### config.mk
export PLATFORM = ihp-sg13g2
export DESIGN_NAME = message_fetch
export DESIGN_NICKNAME = d
export VERILOG_FILES = /design/src/rtl/message_fetch_pkg.sv /design/src/rtl/message_fetch_skid.sv /design/src/rtl/message_fetch.sv
export SDC_FILE = /design/constraint.sdc
export NUM_CORES = 1
export LEC_CHECK = 0
export BUFFER_PORTS_ARGS = -buffer_cell sg13g2_buf_2
export CORE_ASPECT_RATIO = 1.5
export CORE_MARGIN = 20
export CORE_UTILIZATION = 50
export CTS_BUF_LIST = sg13g2_buf_4 sg13g2_buf_8 sg13g2_buf_16
export DETAILED_ROUTE_END_ITERATION = 10
export MAX_ROUTING_LAYER = Metal4
export PLACE_DENSITY = 0.85
export REMOVE_ABC_BUFFERS = 1
export SLEW_MARGIN = 10
export SYNTH_ARGS = -nofsm -noshare
export SYNTH_HDL_FRONTEND = slang
export SYNTH_SLANG_ARGS = --single-unit
export TNS_END_PERCENT = 5
### constraint.sdc
create_clock -name clk -period 1.1 [get_ports clk]
set_input_delay 0.165 -clock clk [delete_from_list [all_inputs] [get_ports clk]]
set_output_delay 0.165 -clock clk [all_outputs]
set_load 0.02 [all_outputs]
### src/rtl/message_fetch_pkg.sv
// Shared types for the message fetch path: FSM state encoding and the
// {last, byte} beat carried through the output skid buffer.
package message_fetch_pkg;

    localparam int BYTE_W = 8;

    typedef enum logic [1:0] {
        IDLE,
        LOC_RD,
        LOC_WAIT,
        STREAM
    } fetch_state_e;

    typedef struct packed {
        logic              last;
        logic [BYTE_W-1:0] data;
    } fetch_beat_t;

endpackage

### src/rtl/message_fetch_skid.sv
// Two-entry output FIFO with fall-through: a returning byte goes straight out
// when the FIFO is empty and downstream is ready, otherwise it is stored.
module message_fetch_skid
    import message_fetch_pkg::*;
(
    input  logic        clk,
    input  logic        rst,
    input  logic        in_valid_i,
    input  fetch_beat_t in_beat_i,
    output logic        in_ready_o,
    output logic        out_valid_o,
    output fetch_beat_t out_beat_o,
    input  logic        out_ready_i,
    output logic [1:0]  count_o
);

    fetch_beat_t mem_q [2];
    fetch_beat_t mem_d [2];
    logic [1:0]  count_q, count_d;
    logic        wr_q, wr_d;
    logic        rd_q, rd_d;
    logic        empty, push, pop;

    always_comb begin
        empty   = (count_q == 2'd0);
        push    = in_valid_i && !(empty && out_ready_i);
        pop     = !empty && out_ready_i;
        mem_d   = mem_q;
        if (push) mem_d[wr_q] = in_beat_i;
        wr_d    = wr_q ^ push;
        rd_d    = rd_q ^ pop;
        count_d = count_q + {1'b0, push} - {1'b0, pop};

        in_ready_o  = (count_q != 2'd2);
        out_valid_o = !empty || in_valid_i;
        // Outputs are forced to zero when nothing is valid.
        if (!empty)          out_beat_o = mem_q[rd_q];
        else if (in_valid_i) out_beat_o = in_beat_i;
        else                 out_beat_o = '0;
        count_o = count_q;
    end

    always_ff @(posedge clk or negedge rst) begin
        if (!rst) begin
            for (int i = 0; i < 2; i++) mem_q[i] <= '0;
            count_q <= 2'd0;
            wr_q    <= 1'b0;
            rd_q    <= 1'b0;
        end else begin
            mem_q   <= mem_d;
            count_q <= count_d;
            wr_q    <= wr_d;
            rd_q    <= rd_d;
        end
    end

endmodule

### src/rtl/message_fetch.sv
// Looks up a message's [start, end] byte range in the location RAMs, then
// streams those bytes from the circular byte buffer with valid/ready/last.
module message_fetch
    import message_fetch_pkg::*;
#(
    parameter int DATA_WIDTH  = 5,
    parameter int NUM_MESSAGE = 10,
    parameter int BYTE_WIDTH  = BYTE_W
) (
    input  logic                   clk,
    input  logic                   rst,
    input  logic                   req_valid_i,
    input  logic [NUM_MESSAGE-1:0] req_idx_i,
    output logic                   req_ready_o,
    output logic                   loc_re_o,
    output logic                   loc_read_start_o,
    output logic                   loc_read_end_o,
    output logic [NUM_MESSAGE-1:0] loc_addr_o,
    input  logic [DATA_WIDTH-1:0]  loc_start_i,
    input  logic [DATA_WIDTH-1:0]  loc_end_i,
    output logic                   buf_re_o,
    output logic [DATA_WIDTH-1:0]  buf_addr_o,
    input  logic [BYTE_WIDTH-1:0]  buf_data_i,
    output logic                   out_valid_o,
    output logic [BYTE_WIDTH-1:0]  out_data_o,
    output logic                   out_last_o,
    input  logic                   out_ready_i,
    output logic                   busy_o
);

    fetch_state_e           state_q, state_d;
    logic                   loc_re_q, loc_re_d;
    logic [NUM_MESSAGE-1:0] loc_addr_q, loc_addr_d;
    logic [DATA_WIDTH-1:0]  rd_ptr_q, rd_ptr_d;
    logic [DATA_WIDTH-1:0]  end_ptr_q, end_ptr_d;
    logic                   issue_done_q, issue_done_d;
    logic                   inflight_q, inflight_d;
    logic                   inflight_last_q, inflight_last_d;

    logic                   buf_re;
    logic                   skid_in_ready;
    logic [1:0]             skid_cnt;
    fetch_beat_t            ret_beat;
    fetch_beat_t            out_beat;
    logic                   out_valid;

    message_fetch_skid u_skid (
        .clk         (clk),
        .rst         (rst),
        .in_valid_i  (inflight_q),
        .in_beat_i   (ret_beat),
        .in_ready_o  (skid_in_ready),
        .out_valid_o (out_valid),
        .out_beat_o  (out_beat),
        .out_ready_i (out_ready_i),
        .count_o     (skid_cnt)
    );

    always_comb begin
        state_d         = state_q;
        loc_re_d        = 1'b0;
        loc_addr_d      = '0;
        rd_ptr_d        = rd_ptr_q;
        end_ptr_d       = end_ptr_q;
        issue_done_d    = issue_done_q;
        buf_re          = 1'b0;
        ret_beat.last   = inflight_last_q;
        ret_beat.data   = buf_data_i;

        case (state_q)
            IDLE: begin
                if (req_valid_i) begin
                    state_d    = LOC_RD;
                    loc_re_d   = 1'b1;
                    loc_addr_d = req_idx_i;
                end
            end
            LOC_RD: state_d = LOC_WAIT;
            LOC_WAIT: begin
                rd_ptr_d     = loc_start_i;
                end_ptr_d    = loc_end_i;
                issue_done_d = 1'b0;
                state_d      = STREAM;
            end
            STREAM: begin
                // Stored plus in-flight bytes never exceed the two skid slots.
                buf_re = !issue_done_q && skid_in_ready &&
                         ((skid_cnt + {1'b0, inflight_q}) < 2'd2);
                if (buf_re) begin
                    if (rd_ptr_q == end_ptr_q) issue_done_d = 1'b1;
                    else                       rd_ptr_d     = rd_ptr_q + 1'b1;
                end
                if (out_valid && out_ready_i && out_beat.last) state_d = IDLE;
            end
            default: state_d = IDLE;
        endcase

        inflight_d      = buf_re;
        inflight_last_d = buf_re && (rd_ptr_q == end_ptr_q);
    end

    always_ff @(posedge clk or negedge rst) begin
        if (!rst) begin
            state_q         <= IDLE;
            loc_re_q        <= 1'b0;
            loc_addr_q      <= '0;
            rd_ptr_q        <= '0;
            end_ptr_q       <= '0;
            issue_done_q    <= 1'b0;
            inflight_q      <= 1'b0;
            inflight_last_q <= 1'b0;
        end else begin
            state_q         <= state_d;
            loc_re_q        <= loc_re_d;
            loc_addr_q      <= loc_addr_d;
            rd_ptr_q        <= rd_ptr_d;
            end_ptr_q       <= end_ptr_d;
            issue_done_q    <= issue_done_d;
            inflight_q      <= inflight_d;
            inflight_last_q <= inflight_last_d;
        end
    end

    assign req_ready_o      = (state_q == IDLE);
    assign busy_o           = (state_q != IDLE);
    assign loc_re_o         = loc_re_q;
    assign loc_read_start_o = loc_re_q;
    assign loc_read_end_o   = loc_re_q;
    assign loc_addr_o       = loc_addr_q;
    assign buf_re_o         = buf_re;
    assign buf_addr_o       = buf_re ? rd_ptr_q : '0;
    assign out_valid_o      = out_valid;
    assign out_data_o       = out_beat.data;
    assign out_last_o       = out_beat.last;

endmodule

==> results_dict.tcl, run 1 <==
set metrics [dict create \
    status "finished with violations" \
    violations "setup timing" \
    power_density_mw_per_mm2 1390 \
    drcViolationCount 0 \
    via_count 1752 \
    final_cell_mix "67 x buf_2, 45 x dfrbpq_1, 26 x buf_1" \
    routedWlPerCell_um 24.4 \
    r2r_cells 9 \
    cts_htree_levels 3 \
    cts_buffer_depth 2 \
    nets 342 \
    grt_pass1_wl_um 11600 \
    drv_fanout 0 \
    critPathArrivalTime_ns 1.08 \
    avgSynthCellArea_sq_um 19.5 \
    cts_made_buffers 9 \
    clk_pin_slew_ns 0.04 \
    fin_tns_setup_ns -1.65 \
    drtIter0Drc 76 \
    r2r_slack_ns -0.10 \
    maxCapViolations 0 \
    syn_area_sq_mm 0.00412 \
    yosys_warnings 1 \
    ioPinCount 63 \
    grtUsageTotal 0.0834 \
    ys_seq_area_frac 0.570 \
    wl_um 7530 \
    min_path_cells 2 \
    clk_latency_ns 0.23 \
    start_util 0.527 \
    period_share 1.13 \
    viasPerCell 5.69 \
    min_period_ns 1.25 \
    relSlewSlack 0.920 \
    worst_pin_slew_ns 0.200 \
    root_buffer "buf_4" \
    p_leak_nw 208 \
    cts.sinks 48 \
    crit_type "flop to output pin" \
    drive_above_1_share 0.312 \
    io_buffers 62 \
    skew_ns 0.00455 \
    final_common_cell "buf_2" \
    peakVddDrop_v 0.00764 \
    worstSetupEndpointType "output pin" \
    ys_ff_latch 48 \
    gp_congestion 0.596 \
    worst-path-max-fanout 4 \
    required_ns 0.94 \
    final-setup-viol-count 20 \
    clock.fmax_mhz 801 \
    synth_cell_types 28 \
    hold_class "input port to flop" \
    hold_viol_final 0 \
    num_rows 28 \
    final_antenna_net_count 0 \
    rsz0062_at_grt "yes" \
    overflow 0 \
    hpwl_um 5920 \
    dieArea_sq_mm 0.0173 \
    taps 0 \
    die_width_um 114 \
    slew_violations 0 \
    post-route-util 0.649 \
    cp-start-kind "flop" \
    synth_cells 212 \
    nFillCells 373 \
    die_y_um 151 \
    dr.pass1.iters 4 \
    syn2layout_area_growth_pct 23.2 \
    tritoncts "built" \
    grt_pass1_vias 1829 \
    core_sq_mm 0.00782 \
    fin_ws_ns -0.148 \
    grt_max_degree 9 \
    insertedDiodeCount 0 \
    antenna_found_initial 0 \
]
-- per-stage QoR --
step / hold slack (ns) / cell area (sq um) / instances / setup WS [ns] / power (mW)
floorplan: 0.252 / 3970 / 198 / -0.105 / 5.17
global route: 0.0609 / 5080 / 308 / -0.236 / 7.40
finish: 0.0856 / 5080 / 308 / -0.148 / 7.04
detailed placement: 0.281 / 4790 / 293 / 0.0488 / 6.08
global placement: 0.279 / 4790 / 293 / 0.114 / 6.02
CTS: 0.0782 / 5050 / 309 / -0.128 / 6.96
-- synth_stat cells, drive strengths merged --
cell type	count	area share
a22oi	5	0.013
nand4	4	0.011
dfrbpq	48	0.57
nor2b	10	0.022
xor2	6	0.021
and3	2	0.0062
xnor2	1	0.0035
or2	1	0.0022
o21ai	17	0.037
inv	6	0.0084
mux2	25	0.11
buf	14	0.037
a221oi	1	0.0035
nor2	13	0.026
nand3	14	0.031
nand2b	1	0.0022
nor3	2	0.0044
and2	18	0.040
a21oi	12	0.029
nand3b	1	0.0031
a21o	1	0.0031
nand2	10	0.018
-- cell type report --
cell class / instances / area [sq um] / area share
repair buffers: 101 / 967 / 0.190
inverters: 6 / 34.5 / 0.00679
flip-flops and latches: 48 / 2360 / 0.464
multi-input cells: 144 / 1590 / 0.313
clock buffers: 9 / 131 / 0.0257
-- state kept, by name, indices dropped and copies added, names as in the netlist --
| signal | cells |
|---|---|
| inflight_q | 1 |
| rd_ptr_q | 5 |
| state_q | 2 |
| loc_re_o | 1 |
| u_skid.mem_q | 18 |
| u_skid.count_o | 2 |
| u_skid.rd_q | 1 |
| u_skid.wr_q | 1 |
| inflight_last_q | 1 |
| end_ptr_q | 5 |
| loc_addr_o | 10 |
| issue_done_q | 1 |
-- cell families (layout without fill, tap and decap cells) --
| logic type | Yosys count | in the layout | synth area share |
|---|---|---|---|
| buffers and inverters | 20 | 116 | 0.0449 |
| AOI/OAI and AO/OA | 36 | 36 | 0.0862 |
| and+or+nand+nor | 76 | 76 | 0.164 |
| DFF | 48 | 48 | 0.570 |
| xor gates and xnor gates | 7 | 7 | 0.0246 |
| muxes | 25 | 25 | 0.110 |
-- worst max-delay path, cell delays in order, from the launching register on --
cell	delay, ns
dfrbpq_2	0.21
nand3_1	0.12
a21oi_2	0.10
nand3_1	0.13
buf_1	0.13
nor2_2	0.07
buf_2	0.11
-- layer usage --
| layer | up-vias | track usage | wire length [um] |
|---|---|---|---|
| Metal1 | 961 | - | - |
| Metal2 | 764 | 0.162 | 4450 |
| Metal3 | 27 | 0.0869 | 2980 |
| Metal4 | 0 | 0 | 93 |
| Metal5 | - | - | 0 |
-- power by group --
part	switching [mW]	internal, mW
Clock	0.349	0.301
Sequential	0.249	3.23
Combinational	1.40	1.51
Total	1.99	5.05
-- final timing paths --
| kind | start | to |
|---|---|---|
| max | u_skid.count_o[1] | buf_addr_o[0] |
| min | req_idx_i[6] | loc_addr_o[6] |
| max reg2reg | u_skid.count_o[1] | rd_ptr_q[0] |
| min reg2reg | u_skid.wr_q | u_skid.wr_q |
| max in group asynchronous | rst | rd_ptr_q[1] |
| min in group asynchronous | rst | u_skid.mem_q[7] |
-- repair_timing --
item                                    CTS  global route
setup buffers                             7             0
pin swaps                                 7            11
gates resized for setup                  14             6
endpoints found under the setup margin   15            21
hold buffers                              0             0
No activity file was read; power rests on OpenSTA's default activity.
==> run 2, diff against run 1 <==
--- a/config.mk
+++ b/config.mk
@@ -11,6 +11,7 @@
 export CORE_UTILIZATION = 50
 export CTS_BUF_LIST = sg13g2_buf_4 sg13g2_buf_8 sg13g2_buf_16
 export DETAILED_ROUTE_END_ITERATION = 10
+export HOLD_SLACK_MARGIN = 0.1
 export MAX_ROUTING_LAYER = Metal4
 export PLACE_DENSITY = 0.85
 export REMOVE_ABC_BUFFERS = 1
==> run 2 against run 1 <==
  * The flow still finishes with violations (setup timing)
  * Register-to-register slack about the same
  * Design area is 3.2% higher
  * Via count up 3.4%
  * Setup slack better by 0.0064 ns
  * Total power rose by 0.19%
  * First-iteration DRC count down 6.6%
  * Global-route usage up 0.31 points
  * Non-clock buffer count increased by 10
  * Clock skew down 0.0017 ns
  * Clock-buffer cell count did not move
  * Utilization is 2.1 points higher
  * Critical endpoint unchanged
  * Largest cell class unchanged
  * Largest power group unchanged
  * Highest routed layer unchanged
==> results_dict.tcl, run 2 (same netlist as run 1, synthesis figures left out) <==
set metrics [dict create \
    min_period_ns 1.24 \
    design_area_sq_mm 0.00524 \
    die_width_um 114 \
    worst_pin_slew_ns 0.202 \
    holdWs_ns 0.136 \
    post-route-util 0.670 \
    clk_pin_slew_ns 0.04 \
    clk_latency_ns 0.22 \
    dr.pass1.iters 4 \
    worst-path-max-fanout 4 \
    rsz0062_at_grt "yes" \
    final_common_cell "buf_2" \
    final_cell_mix "67 x buf_2, 45 x dfrbpq_1, 26 x buf_1" \
    crit_type "flop to output pin" \
    power_density_mw_per_mm2 1350 \
    hp-start "loc_end_i[2]" \
    drive_above_1_share 0.302 \
    r2r_cells 9 \
    taps 0 \
    hold_viol_final 0 \
    relSlewSlack 0.920 \
    period_share 1.13 \
    routedWlPerCell_um 24.5 \
    nFillCells 358 \
    grt_pass1_wl_um 12100 \
    io_buffers 62 \
    fin_ws_ns -0.141 \
    final_antenna_net_count 0 \
    peakVddDrop_v 0.00768 \
    hpwl_um 5920 \
    drcViolationCount 0 \
    gp_congestion 0.596 \
    dieArea_sq_mm 0.0173 \
    min_to "end_ptr_q[2]" \
    grt_pass1_vias 1882 \
    drtIter0Drc 71 \
    wl_um 7790 \
    cts_buffer_depth 2 \
    hold_class "input port to flop" \
    syn2layout_area_growth_pct 27.1 \
    regMostFlops "u_skid.mem_q" \
    r2r_slack_ns -0.10 \
    violations "setup timing" \
    start_util 0.527 \
    die_y_um 151 \
    clock.fmax_mhz 806 \
    ioPinCount 63 \
    crit-reg2reg-launch "u_skid.count_o[1]" \
    core_sq_mm 0.00782 \
    required_ns 0.94 \
    num_rows 28 \
    multiInputGateArea_sq_mm 0.00159 \
    largest_register_ffs 18 \
    overflow 0 \
    final-setup-viol-count 18 \
    maxCapViolations 0 \
    drv_fanout 0 \
    regArea_sq_mm 0.00236 \
    grt_max_degree 9 \
    cts.sinks 48 \
    cts_htree_levels 3 \
    cp-start-kind "flop" \
    insertedDiodeCount 0 \
    p_total_mw 7.05 \
    placed_area_sq_mm 0.00479 \
    cts_made_buffers 9 \
    antenna_found_initial 0 \
    p_leak_nw 202 \
    status "finished with violations" \
    slew_violations 0 \
    viasPerCell 5.70 \
    nets 352 \
    via_count 1812 \
    tritoncts "built" \
    grtUsageTotal 0.0865 \
    timing.rr.end "rd_ptr_q[0]" \
    critPathArrivalTime_ns 1.08 \
    worstSetupEndpointType "output pin" \
    root_buffer "buf_4" \
    min_path_cells 2 \
    skew_ns 0.00290 \
]
run 2: cell count changes in the layout (fill, tap and decap cells not counted):
cell and delta:
dlygate4sd3_1 +10
run 2: stage by stage:
step / instances / worst slack [ns] / TNS [ns]
final: 318 / -0.141 / -1.40
after global routing: 318 / -0.228 / -2.93
after CTS: 319 / -0.128 / -1.42
after detailed placement: 293 / 0.0488 / 0
after global placement: 293 / 0.114 / 0
after floorplan: 198 / -0.105 / -1.82
run 2: critical path, stage by stage, from the launching register on:
cell	delay [ns]
dfrbpq_2	0.21
nand3_1	0.12
a21oi_2	0.10
nand3_1	0.13
buf_1	0.13
nor2_2	0.07
buf_2	0.11
run 2: worst max path at each step:
| stage | start | endpoint | slack [ns] | cells past startpoint |
|---|---|---|---|---|
| 5_1_grt | u_skid.count_o[1] | buf_addr_o[2] | -0.23 | 6 |
| 4_1_cts | u_skid.count_o[0] | buf_addr_o[2] | -0.13 | 6 |
| 2_1_floorplan | u_skid.count_o[0] | u_skid.mem_q[10] | -0.11 | 4 |
| 3_5_place_dp | u_skid.count_o[1] | buf_addr_o[2] | 0.05 | 6 |
| 6_report | u_skid.count_o[1] | buf_addr_o[0] | -0.14 | 6 |
| 3_3_place_gp | inflight_q | buf_addr_o[3] | 0.11 | 6 |
run 2: where the power goes:
group	internal (mW)	switching [mW]
Combinational	1.53	1.40
Clock	0.301	0.340
Sequential	3.23	0.249
run 2: repair_timing:
item / in CTS / in global routing
gates cloned: 0 / 0
resized for setup: 14 / 6
hold endpoints to repair: 10 / 0
setup buffers: 7 / 0
endpoints found under the setup margin: 15 / 21
pin swaps: 7 / 11
hold buffers: 10 / 0
run 2: area by class of cell:
type | instances | share of cell area
clock buffers | 9 | 0.0249
multi-input cells | 144 | 0.303
repair buffers | 111 | 0.216
flip-flops and latches | 48 | 0.449
inverters | 6 | 0.00657
run 2: per-layer routing:
| metal | global-route usage | routed length (um) | vias to the layer above |
|---|---|---|---|
| Metal4 | 0 | 114 | 0 |
| Metal2 | 0.171 | 4570 | 809 |
| Metal5 | - | 0 | - |
| Metal1 | - | - | 981 |
| Metal3 | 0.0878 | 3100 | 22 |
==> run 3, diff against run 2 <==
--- a/config.mk
+++ b/config.mk
@@ -8,12 +8,12 @@
 export BUFFER_PORTS_ARGS = -buffer_cell sg13g2_buf_2
 export CORE_ASPECT_RATIO = 1.5
 export CORE_MARGIN = 20
-export CORE_UTILIZATION = 50
+export CORE_UTILIZATION = 25
 export CTS_BUF_LIST = sg13g2_buf_4 sg13g2_buf_8 sg13g2_buf_16
 export DETAILED_ROUTE_END_ITERATION = 10
 export HOLD_SLACK_MARGIN = 0.1
 export MAX_ROUTING_LAYER = Metal4
-export PLACE_DENSITY = 0.85
+export PLACE_DENSITY = 0.52
 export REMOVE_ABC_BUFFERS = 1
 export SLEW_MARGIN = 10
 export SYNTH_ARGS = -nofsm -noshare
==> run 3 against run 2 <==
  * Clock-buffer cell count unchanged
  * Largest power group unchanged
  * Design area down 1.6%
  * Global-route usage down 3.0 points
  * First-iteration DRC count fell by 25%
  * The flow still finishes with violations (setup timing)
==> results_dict.tcl, run 3 (same netlist as run 1, synthesis figures left out) <==
set metrics [dict create \
    clock.fmax_mhz 858 \
    maxCapViolations 0 \
    grt_max_degree 9 \
    placed_area_sq_mm 0.00484 \
    period_share 1.06 \
    crit_type "flop to output pin" \
    regMostFlops "u_skid.mem_q" \
    core_sq_mm 0.0158 \
    cts_made_buffers 9 \
    r2r_slack_ns 0.07 \
    die_width_um 145 \
    slowest_delay_ns 0.19 \
    cts_htree_levels 3 \
    dieArea_sq_mm 0.0286 \
    nets 341 \
    holdWs_ns 0.138 \
    peakVddDrop_v 0.0145 \
    worstSetupEndpointType "output pin" \
    antenna_found_initial 0 \
    syn2layout_area_growth_pct 25.1 \
    skew_ns 0.00237 \
    io_buffers 62 \
    r2r_cells 7 \
    worst-path-max-fanout 6 \
    hold_viol_final 0 \
    status "finished with violations" \
    required_ns 0.94 \
    worst_pin_slew_ns 0.224 \
    final_antenna_net_count 0 \
    critPathArrivalTime_ns 1.00 \
    final_common_cell "buf_2" \
    hold_class "input port to flop" \
    drcViolationCount 0 \
    start_util 0.261 \
    via_count 1730 \
    wl_um 8260 \
    drive_above_1_share 0.303 \
    root_buffer "buf_8" \
    cp_cell_sequence "a21o_1 > a21oi_2 > nand3_1 > inv_2 > and2_1 > buf_8" \
    hp-start "req_idx_i[5]" \
    rsz0062_at_grt "yes" \
    violations "setup timing" \
    overflow 0 \
    min_period_ns 1.17 \
    p_leak_nw 696 \
    timing.rr.end "u_skid.mem_q[14]" \
    startpoint "u_skid.count_o[0]" \
    grt_pass1_vias 1856 \
    crit-reg2reg-launch "inflight_q" \
    gp_congestion 0.646 \
    final-setup-viol-count 8 \
    cts.sinks 48 \
    final_cell_mix "67 x buf_2, 45 x dfrbpq_1, 26 x buf_1" \
    cts_buffer_depth 2 \
    hpwl_um 6560 \
    drv_fanout 0 \
    relSlewSlack 0.911 \
    insertedDiodeCount 0 \
    taps 0 \
    post-route-util 0.326 \
    dr.pass1.iters 4 \
    drtIter0Drc 53 \
    slew_violations 0 \
    min_to "loc_addr_o[5]" \
    nFillCells 1042 \
    routedWlPerCell_um 26.9 \
    worst_path_max_delay_cell "dfrbpq_2" \
    tritoncts "built" \
    ioPinCount 63 \
    clk_pin_slew_ns 0.03 \
    grt_pass1_wl_um 12600 \
    largest_register_ffs 18 \
    num_rows 40 \
    power_density_mw_per_mm2 1440 \
    cp-start-kind "flop" \
    viasPerCell 5.64 \
    clk_latency_ns 0.17 \
    grtUsageTotal 0.0569 \
    fin_ws_ns -0.0651 \
    min_path_cells 2 \
    design_area_sq_mm 0.00516 \
    die_y_um 197 \
]
==> run 3: changes by cell type in the layout (fill, tap and decap cells not counted), sizes merged <==
cell | before | now
buf | 110 | 109
dlygate4sd3 | 10 | 0
==> run 3: per-layer routing <==
layer,GRT usage,wire [um],up-vias
Metal5,-,0,-
Metal3,0.0634,3640,23
Metal1,-,-,957
Metal4,0,157,0
Metal2,0.105,4460,750
==> run 3: worst max path at each step <==
stage | endpoint | slack, ns
2_1_floorplan | u_skid.mem_q[10] | -0.11
3_3_place_gp | buf_addr_o[4] | 0.08
3_5_place_dp | buf_addr_o[2] | 0.05
4_1_cts | buf_addr_o[2] | -0.1
5_1_grt | buf_addr_o[2] | -0.17
6_report | buf_addr_o[2] | -0.07
==> run 3: report_power, final <==
group	internal [mW]	total (mW)	switching, mW
Combinational	1.51	2.91	1.40
Clock	0.601	1.02	0.422
Sequential	3.24	3.48	0.238
==> run 3: repair_timing <==
| action | CTS | global route |
|---|---|---|
| setup buffers | 4 | 0 |
| hold endpoints to repair | 0 | 0 |
| hold buffers | 0 | 0 |
| endpoints found under the setup margin | 14 | 24 |
| gates resized for setup | 8 | 6 |
| pin swaps | 9 | 1 |
==> run 3: worst max-delay path: cells and delay by family (launching register included) <==
family | cells | cell delay, ns
buffers and inverters | 2 | 0.18
AND/OR/NAND/NOR | 2 | 0.25
flip-flops | 1 | 0.19
AO/OA/AOI/OAI | 2 | 0.20
==> run 3: through the flow <==
stage / TNS [ns] / std cells / power [mW] / worst slack (ns)
3_5_place_dp: 0 / 294 / 6.22 / 0.0487
2_1_floorplan: -1.82 / 198 / 5.17 / -0.105
6_report: -0.349 / 307 / 7.41 / -0.0651
4_1_cts: -0.674 / 307 / 7.39 / -0.0970
3_3_place_gp: 0 / 294 / 6.20 / 0.0799
5_1_grt: -1.59 / 307 / 7.83 / -0.165
==> run 3: area by class of cell <==
type	instances	area, sq um	area share
Clock buffer	9	212	0.0411
Inverter	6	34.5	0.00668
Multi-Input combinational cell	144	1590	0.308
Sequential cell	48	2360	0.457
Timing Repair Buffer	100	965	0.187
